File: src/rtl/rv_p4_pkg.sv
// Shared RV-P4 pipeline definitions: PHV geometry, per-PHV metadata and MAU timing.
package rv_p4_pkg;

  localparam int PHV_BITS       = 64;
  localparam int MAU_PIPE_LAT   = 4;
  localparam int MAU_IBUF_DEPTH = 8;

  typedef struct packed {
    logic [3:0] port;
    logic [7:0] seq_tag;
    logic [3:0] flags;
  } phv_meta_t;

  localparam int PHV_META_BITS = $bits(phv_meta_t);

endpackage

File: src/rtl/phv_if.sv
// PHV transfer bundle between pipeline stages; src drives data, dst drives ready.
interface phv_if;
  import rv_p4_pkg::*;

  logic                valid;
  logic                ready;
  logic [PHV_BITS-1:0] data;
  phv_meta_t           meta;

  modport src (output valid, output data, output meta, input  ready);
  modport dst (input  valid, input  data, input  meta, output ready);

endinterface

File: src/rtl/mau_phv_ibuf.sv
// Inter-stage PHV elastic buffer: unconditional push, early throttle with SKID
// reserved slots, show-ahead valid/ready output, occupancy statistics.
module mau_phv_ibuf
  import rv_p4_pkg::*;
#(
  parameter int DEPTH = MAU_IBUF_DEPTH,
  parameter int SKID  = MAU_PIPE_LAT
) (
  input  logic                       clk_dp,
  input  logic                       rst_dp_n,
  phv_if.dst                         phv_in,
  phv_if.src                         phv_out,
  input  logic                       stat_clr,
  output logic [$clog2(DEPTH+1)-1:0] occupancy,
  output logic [$clog2(DEPTH+1)-1:0] hwm,
  output logic [15:0]                ovf_cnt
);

  localparam int PW = (DEPTH > 1) ? $clog2(DEPTH) : 1;
  localparam int CW = $clog2(DEPTH+1);
  localparam int EW = PHV_BITS + PHV_META_BITS;

  localparam logic [PW-1:0] PTR_LAST = PW'(DEPTH - 1);
  localparam logic [CW-1:0] CNT_FULL = CW'(DEPTH);
  localparam logic [CW-1:0] RDY_THR  = CW'(DEPTH - SKID);

  logic [EW-1:0] mem_q [DEPTH];

  logic [PW-1:0] wr_ptr_q, wr_ptr_d;
  logic [PW-1:0] rd_ptr_q, rd_ptr_d;
  logic [CW-1:0] count_q,  count_d;
  logic [CW-1:0] hwm_q,    hwm_d;
  logic [15:0]   ovf_q,    ovf_d;
  logic          push, pop, drop;

  always_comb begin
    pop      = (count_q != '0) && phv_out.ready;
    // A full buffer still accepts when the head retires in the same cycle.
    push     = phv_in.valid && ((count_q != CNT_FULL) || pop);
    drop     = phv_in.valid && !push;
    wr_ptr_d = wr_ptr_q;
    rd_ptr_d = rd_ptr_q;
    count_d  = count_q;
    hwm_d    = hwm_q;
    ovf_d    = ovf_q;

    if (push) wr_ptr_d = (wr_ptr_q == PTR_LAST) ? '0 : wr_ptr_q + 1'b1;
    if (pop)  rd_ptr_d = (rd_ptr_q == PTR_LAST) ? '0 : rd_ptr_q + 1'b1;

    case ({push, pop})
      2'b10:   count_d = count_q + 1'b1;
      2'b01:   count_d = count_q - 1'b1;
      default: count_d = count_q;
    endcase

    if (stat_clr) begin
      hwm_d = '0;
      ovf_d = '0;
    end else begin
      if (count_d > hwm_q)                 hwm_d = count_d;
      if (drop && (ovf_q != 16'hFFFF))     ovf_d = ovf_q + 16'd1;
    end
  end

  always_ff @(posedge clk_dp or negedge rst_dp_n) begin
    if (!rst_dp_n) begin
      wr_ptr_q <= '0;
      rd_ptr_q <= '0;
      count_q  <= '0;
      hwm_q    <= '0;
      ovf_q    <= '0;
    end else begin
      wr_ptr_q <= wr_ptr_d;
      rd_ptr_q <= rd_ptr_d;
      count_q  <= count_d;
      hwm_q    <= hwm_d;
      ovf_q    <= ovf_d;
    end
  end

  // Storage carries no reset; entries are only observed while count covers them.
  always_ff @(posedge clk_dp) begin
    if (push) mem_q[wr_ptr_q] <= {phv_in.meta, phv_in.data};
  end

  assign {phv_out.meta, phv_out.data} = mem_q[rd_ptr_q];
  assign phv_out.valid = (count_q != '0);
  assign phv_in.ready  = (count_q < RDY_THR);

  assign occupancy = count_q;
  assign hwm       = hwm_q;
  assign ovf_cnt   = ovf_q;

endmodule

File: src/flat_wrapper.sv
// flat-port wrapper written by rule: the top's interface ports become plain ports
module mau_phv_ibuf_flat import rv_p4_pkg::*;
#(
  parameter int DEPTH = MAU_IBUF_DEPTH,
  parameter int SKID  = MAU_PIPE_LAT
)
  (clk_dp, rst_dp_n, stat_clr, occupancy, hwm, ovf_cnt, phv_in_valid, phv_in_data, phv_in_meta, phv_in_ready, phv_out_valid, phv_out_data, phv_out_meta, phv_out_ready);
  phv_if phv_in_i ();
  phv_if phv_out_i ();
  input  logic clk_dp;
  input  logic rst_dp_n;
  input  logic stat_clr;
  output logic [$clog2(DEPTH+1)-1:0] occupancy;
  output logic [$clog2(DEPTH+1)-1:0] hwm;
  output logic [15:0] ovf_cnt;
  input wire logic [$bits(phv_in_i.valid)-1:0] phv_in_valid;
  input wire logic [$bits(phv_in_i.data)-1:0] phv_in_data;
  input wire logic [$bits(phv_in_i.meta)-1:0] phv_in_meta;
  output wire logic [$bits(phv_in_i.ready)-1:0] phv_in_ready;
  output wire logic [$bits(phv_out_i.valid)-1:0] phv_out_valid;
  output wire logic [$bits(phv_out_i.data)-1:0] phv_out_data;
  output wire logic [$bits(phv_out_i.meta)-1:0] phv_out_meta;
  input wire logic [$bits(phv_out_i.ready)-1:0] phv_out_ready;
  assign phv_in_i.valid = phv_in_valid;
  assign phv_in_i.data = phv_in_data;
  assign phv_in_i.meta = phv_in_meta;
  assign phv_in_ready = phv_in_i.ready;
  assign phv_out_valid = phv_out_i.valid;
  assign phv_out_data = phv_out_i.data;
  assign phv_out_meta = phv_out_i.meta;
  assign phv_out_i.ready = phv_out_ready;
  mau_phv_ibuf #(.DEPTH(DEPTH), .SKID(SKID)) u_core (.clk_dp(clk_dp), .rst_dp_n(rst_dp_n), .phv_in(phv_in_i), .phv_out(phv_out_i), .stat_clr(stat_clr), .occupancy(occupancy), .hwm(hwm), .ovf_cnt(ovf_cnt));
endmodule
File: config.mk
export PLATFORM = asap7
export DESIGN_NAME = mau_phv_ibuf_flat
export DESIGN_NICKNAME = d
export VERILOG_FILES = /design/src/rtl/rv_p4_pkg.sv /design/src/rtl/phv_if.sv /design/src/rtl/mau_phv_ibuf.sv /design/src/flat_wrapper.sv
export SDC_FILE = /design/constraint.sdc
export NUM_CORES = 1
export LEC_CHECK = 0
export BUFFER_PORTS_ARGS = -buffer_cell BUFx3_ASAP7_75t_R
export CAP_MARGIN = 10
export CORE_MARGIN = 1
export CORE_UTILIZATION = 40
export CORNER = BC
export CTS_BUF_LIST = BUFx4_ASAP7_75t_R
export CTS_CLUSTER_DIAMETER = 25
export CTS_CLUSTER_SIZE = 28
export DETAILED_ROUTE_END_ITERATION = 8
export PLACE_DENSITY = 0.6
export SETUP_SLACK_MARGIN = 15.0
export SLEW_MARGIN = 20
export SYNTH_ARGS = -nofsm -noshare
export SYNTH_HDL_FRONTEND = slang
export SYNTH_SLANG_ARGS = --single-unit
File: constraint.sdc
# times in ps, capacitances in fF
create_clock -name clk_dp -period 455 [get_ports clk_dp]
set_input_delay 136.5 -clock clk_dp [delete_from_list [all_inputs] [get_ports clk_dp]]
set_output_delay 136.5 -clock clk_dp [all_outputs]
set_load 5 [all_outputs]
==> flow_metrics.env <==
export IMPL_timing_rr_start="u_core.occupancy[1]"
export IMPL_cp_required_ps=319
export IMPL_skew_ps=8.950
export IMPL_grt_pass1_vias=25530
export IMPL_cts_made_buffers=27
export IMPL_cts_clk_slew_worst_paths_ps=38
export IMPL_m3WireLength_mm=4.769
export IMPL_synth_ff_type="DFFHQNx1"
export IMPL_combPwrFrac_pct=56.8
export IMPL_crit_family="buffers and inverters"
export IMPL_wl_m2_mm=4.529
export IMPL_drv_cap=0
export IMPL_cts_htree_levels=1
export IMPL_die_h_um=35.29
export IMPL_viasPerCell=7.495
export IMPL_crit_buf_inv=5
export IMPL_rsz0062_at_grt="true"
export IMPL_worstHoldStart="u_core.ovf_cnt[15]"
export IMPL_path_common_cell="BUFx3"
export IMPL_fin_crit_sh_pct=97.14
export IMPL_via_count=29750
export IMPL_min_delay_path_class="reg -> reg"
export IMPL_p_leak_nw=298.7
export IMPL_routedWlPerCell_um=2.568
export IMPL_antenna_cells=0
export IMPL_synthArstFlopShare_pct=4.478
export IMPL_overflow=0
export IMPL_period_needed_ps=442.0
export IMPL_syn_inst=3499
export IMPL_holdWs_ps=43.83
export IMPL_crit_type="reg -> out"
export IMPL_synth_area_um2=443.2
export IMPL_cts_buffer_depth=3
export IMPL_min_path_cells=1
export IMPL_p_sw_mw=5.176
export IMPL_grt_usage_pct=9.005
export IMPL_internal_power_mw=8.819
export IMPL_startpoint="u_core.rd_ptr_q[0]"
export IMPL_reg2reg_depth=7
export IMPL_ys_warn_count=1
export IMPL_worstSkewPairLatency_ps=89
export IMPL_timing_critical_path_cells="BUFx6f -> BUFx12f -> BUFx16f -> BUFx3 -> NAND2x1 -> OA211x2 -> OR3x1 -> OA21x2 -> BUFx3"
export IMPL_cts_sinks=670
export IMPL_rows=122
export IMPL_path_max_fanout=11
export IMPL_p_per_area_nw_per_um2=28600
export IMPL_ioPinCount=191
export IMPL_ys_types=38
export IMPL_grt_max_degree=82
export IMPL_finalHoldViolations=0
export IMPL_die_width_um=35.29
export IMPL_start_util_pct=40.52
export IMPL_switching_share_pct=36.99
export IMPL_worstMarginPinSlew_ps=176.2
export IMPL_wl_m4_um=710
export IMPL_max_stage_delay_ps=56
export IMPL_crit_cells=9
export IMPL_hpwl_mm=5.646
export IMPL_drt_antenna_violating_nets=0
export IMPL_pwr_share_seq_pct=37.2
export IMPL_syn2layout_area_growth_pct=10.41
export IMPL_wl_mm=10.19
export IMPL_ctsHoldBuffers=0
export IMPL_grt_pass1_wl_mm=14.32
export IMPL_fillCellCount=5506
export IMPL_drc=0
export IMPL_io_buffers=190
export IMPL_ys_ff_latch=670
export IMPL_arrival_ps=305
export IMPL_endpoint_kind="output port"
export IMPL_synth_seq_area_share_pct=44.67
export IMPL_clkPwrFrac_pct=5.9
export IMPL_slowest_stage="DFFASRHQNx1"
export IMPL_cts_tree="built"
export IMPL_final_max_slew_viol_count=0
export IMPL_ir_worst_vdd_mv=7.952
export IMPL_nets=3745
export IMPL_syn_avg_cell_area_um2=0.1267
export IMPL_clock_fmax_mhz=2263
export IMPL_dpl_worst_slack_ps=67.86
export IMPL_core_area_um2=1094
export IMPL_finalWorstSetupSlack_ps=13.02
export IMPL_start_kind="flip-flop"
export IMPL_layout_drive_gt1_share_pct=24.54
export IMPL_cts_root_buf="BUFx4"
export IMPL_status="complete, no violations"
export IMPL_drt_iter0_markers=619
export IMPL_finalSetupViolCount=0
export IMPL_drtPass1Iterations=4
export IMPL_dieArea_um2=1245
export IMPL_gp_congestion=0.5377
export IMPL_highest_layer="M5"
export IMPL_relSlewSlack_pct=44.93
==> kinds of logic after synthesis <==
logic type | Yosys count | synth area share, %
other cells | 1 | 0.009868
fa+ha+maj | 3 | 0.1053
xor+xnor | 15 | 0.5493
compound gates | 1147 | 25.17
buf+inv | 549 | 7.326
flops | 670 | 44.67
simple gates | 1114 | 22.16
==> registers in the layout, indices dropped and copies added, names as in the netlist <==
register,count
u_core.hwm,4
u_core.mem_q,640
u_core.occupancy,4
u_core.ovf_cnt,16
u_core.rd_ptr_q,3
u_core.wr_ptr_q,3
==> metrics by stage <==
stage | setup TNS [ps] | instance area (um^2) | instances | power, mW | utilization [%]
after global placement | 0 | 460.8 | 3836 | 12.16 | 42.13
after global routing | -17.01 | 489.4 | 3969 | 14.46 | 44.74
after CTS | 0 | 471.5 | 3901 | 13.22 | 43.10
final | 0 | 489.4 | 3969 | 14.00 | 44.74
after detailed placement | 0 | 460.8 | 3836 | 12.17 | 42.13
after floorplan | 0 | 444.5 | 3528 | 11.05 | -
==> layout by cell type (no fill, tap or decap), types with 34 or more instances in the layout <==
master / netlist / routed
OR2x2: 86 / 86
BUFx4: 0 / 34
OR3x1: 90 / 90
OAI21x1: 87 / 87
OA211x2: 246 / 246
NAND2x1: 249 / 222
DFFHQNx1: 640 / 640
BUFx6f: 1 / 114
OA21x2: 85 / 85
NOR2x1: 642 / 642
INVx1: 275 / 273
BUFx12f: 0 / 46
BUFx3: 28 / 182
AO21x1: 723 / 723
==> Yosys cell counts, drive strengths merged, types with 2 or more instances <==
library cell  number  area [um^2]
AO21             723        63.25
NOR2             643        56.31
DFFHQN           640        186.6
INV              276        12.09
BUF              273        20.38
NAND2            250        21.93
OA211            246        28.69
OR3               93        8.179
OAI21             87        10.15
OR2               86        7.523
OA21              85        8.675
DFFASRHQN         30        11.37
AND3              17        1.487
XNOR2             14        2.274
AND2              13        1.312
OR4                4       0.4228
AND4               3       0.3208
AOI21              3       0.3499
NAND3              3       0.4811
MAJ                2       0.2624
==> power groups by stage <==
stage	Sequential [mW]	Combinational (mW)	Clock, mW
4_1_cts	5.20	7.19	0.840
3_3_place_gp	5.29	6.87	0
5_1_grt	5.28	8.29	0.889
6_report	5.21	7.96	0.828
2_1_floorplan	5.20	5.85	0
3_5_place_dp	5.29	6.89	0
==> worst paths after layout <==
path                                       end  slack (ps)
setup / recovery              phv_out_data[13]          13
hold / removal              u_core.ovf_cnt[15]          44
setup reg to reg           u_core.mem_q[0][13]         115
hold reg to reg             u_core.ovf_cnt[15]          44
max in group asynchronous   u_core.wr_ptr_q[1]         379
min in group asynchronous   u_core.ovf_cnt[11]          49
==> timing repair <==
item | in CTS | in global routing
gates cloned | 9 | 32
pin swaps | 15 | 69
resized for setup | 99 | 270
setup endpoints to repair | 80 | 80
setup buffers | 23 | 36
==> layer usage <==
metal  track usage, %  up-vias
M1                  -    11760
M6                  0        0
M4              1.645      144
M3              17.69     1178
M5              1.255        0
M2              23.27    16670
M7                  0        -
==> layout make-up <==
cell class | count | area [um^2] | share of cell area [%]
Clock inverter | 1 | 0.05832 | 0.01192
Timing Repair Buffer | 371 | 49.46 | 10.11
Tie cell | 30 | 1.312 | 0.2681
Timing Repair inverter | 4 | 0.6269 | 0.1281
Clock buffer | 32 | 3.266 | 0.6674
Multi-Input combinational cell | 2279 | 215.2 | 43.98
Sequential cell | 670 | 198.0 | 40.46
Inverter | 276 | 12.51 | 2.556
Tap cell | 306 | 8.923 | 1.823
(Power assumes the default switching activity.)
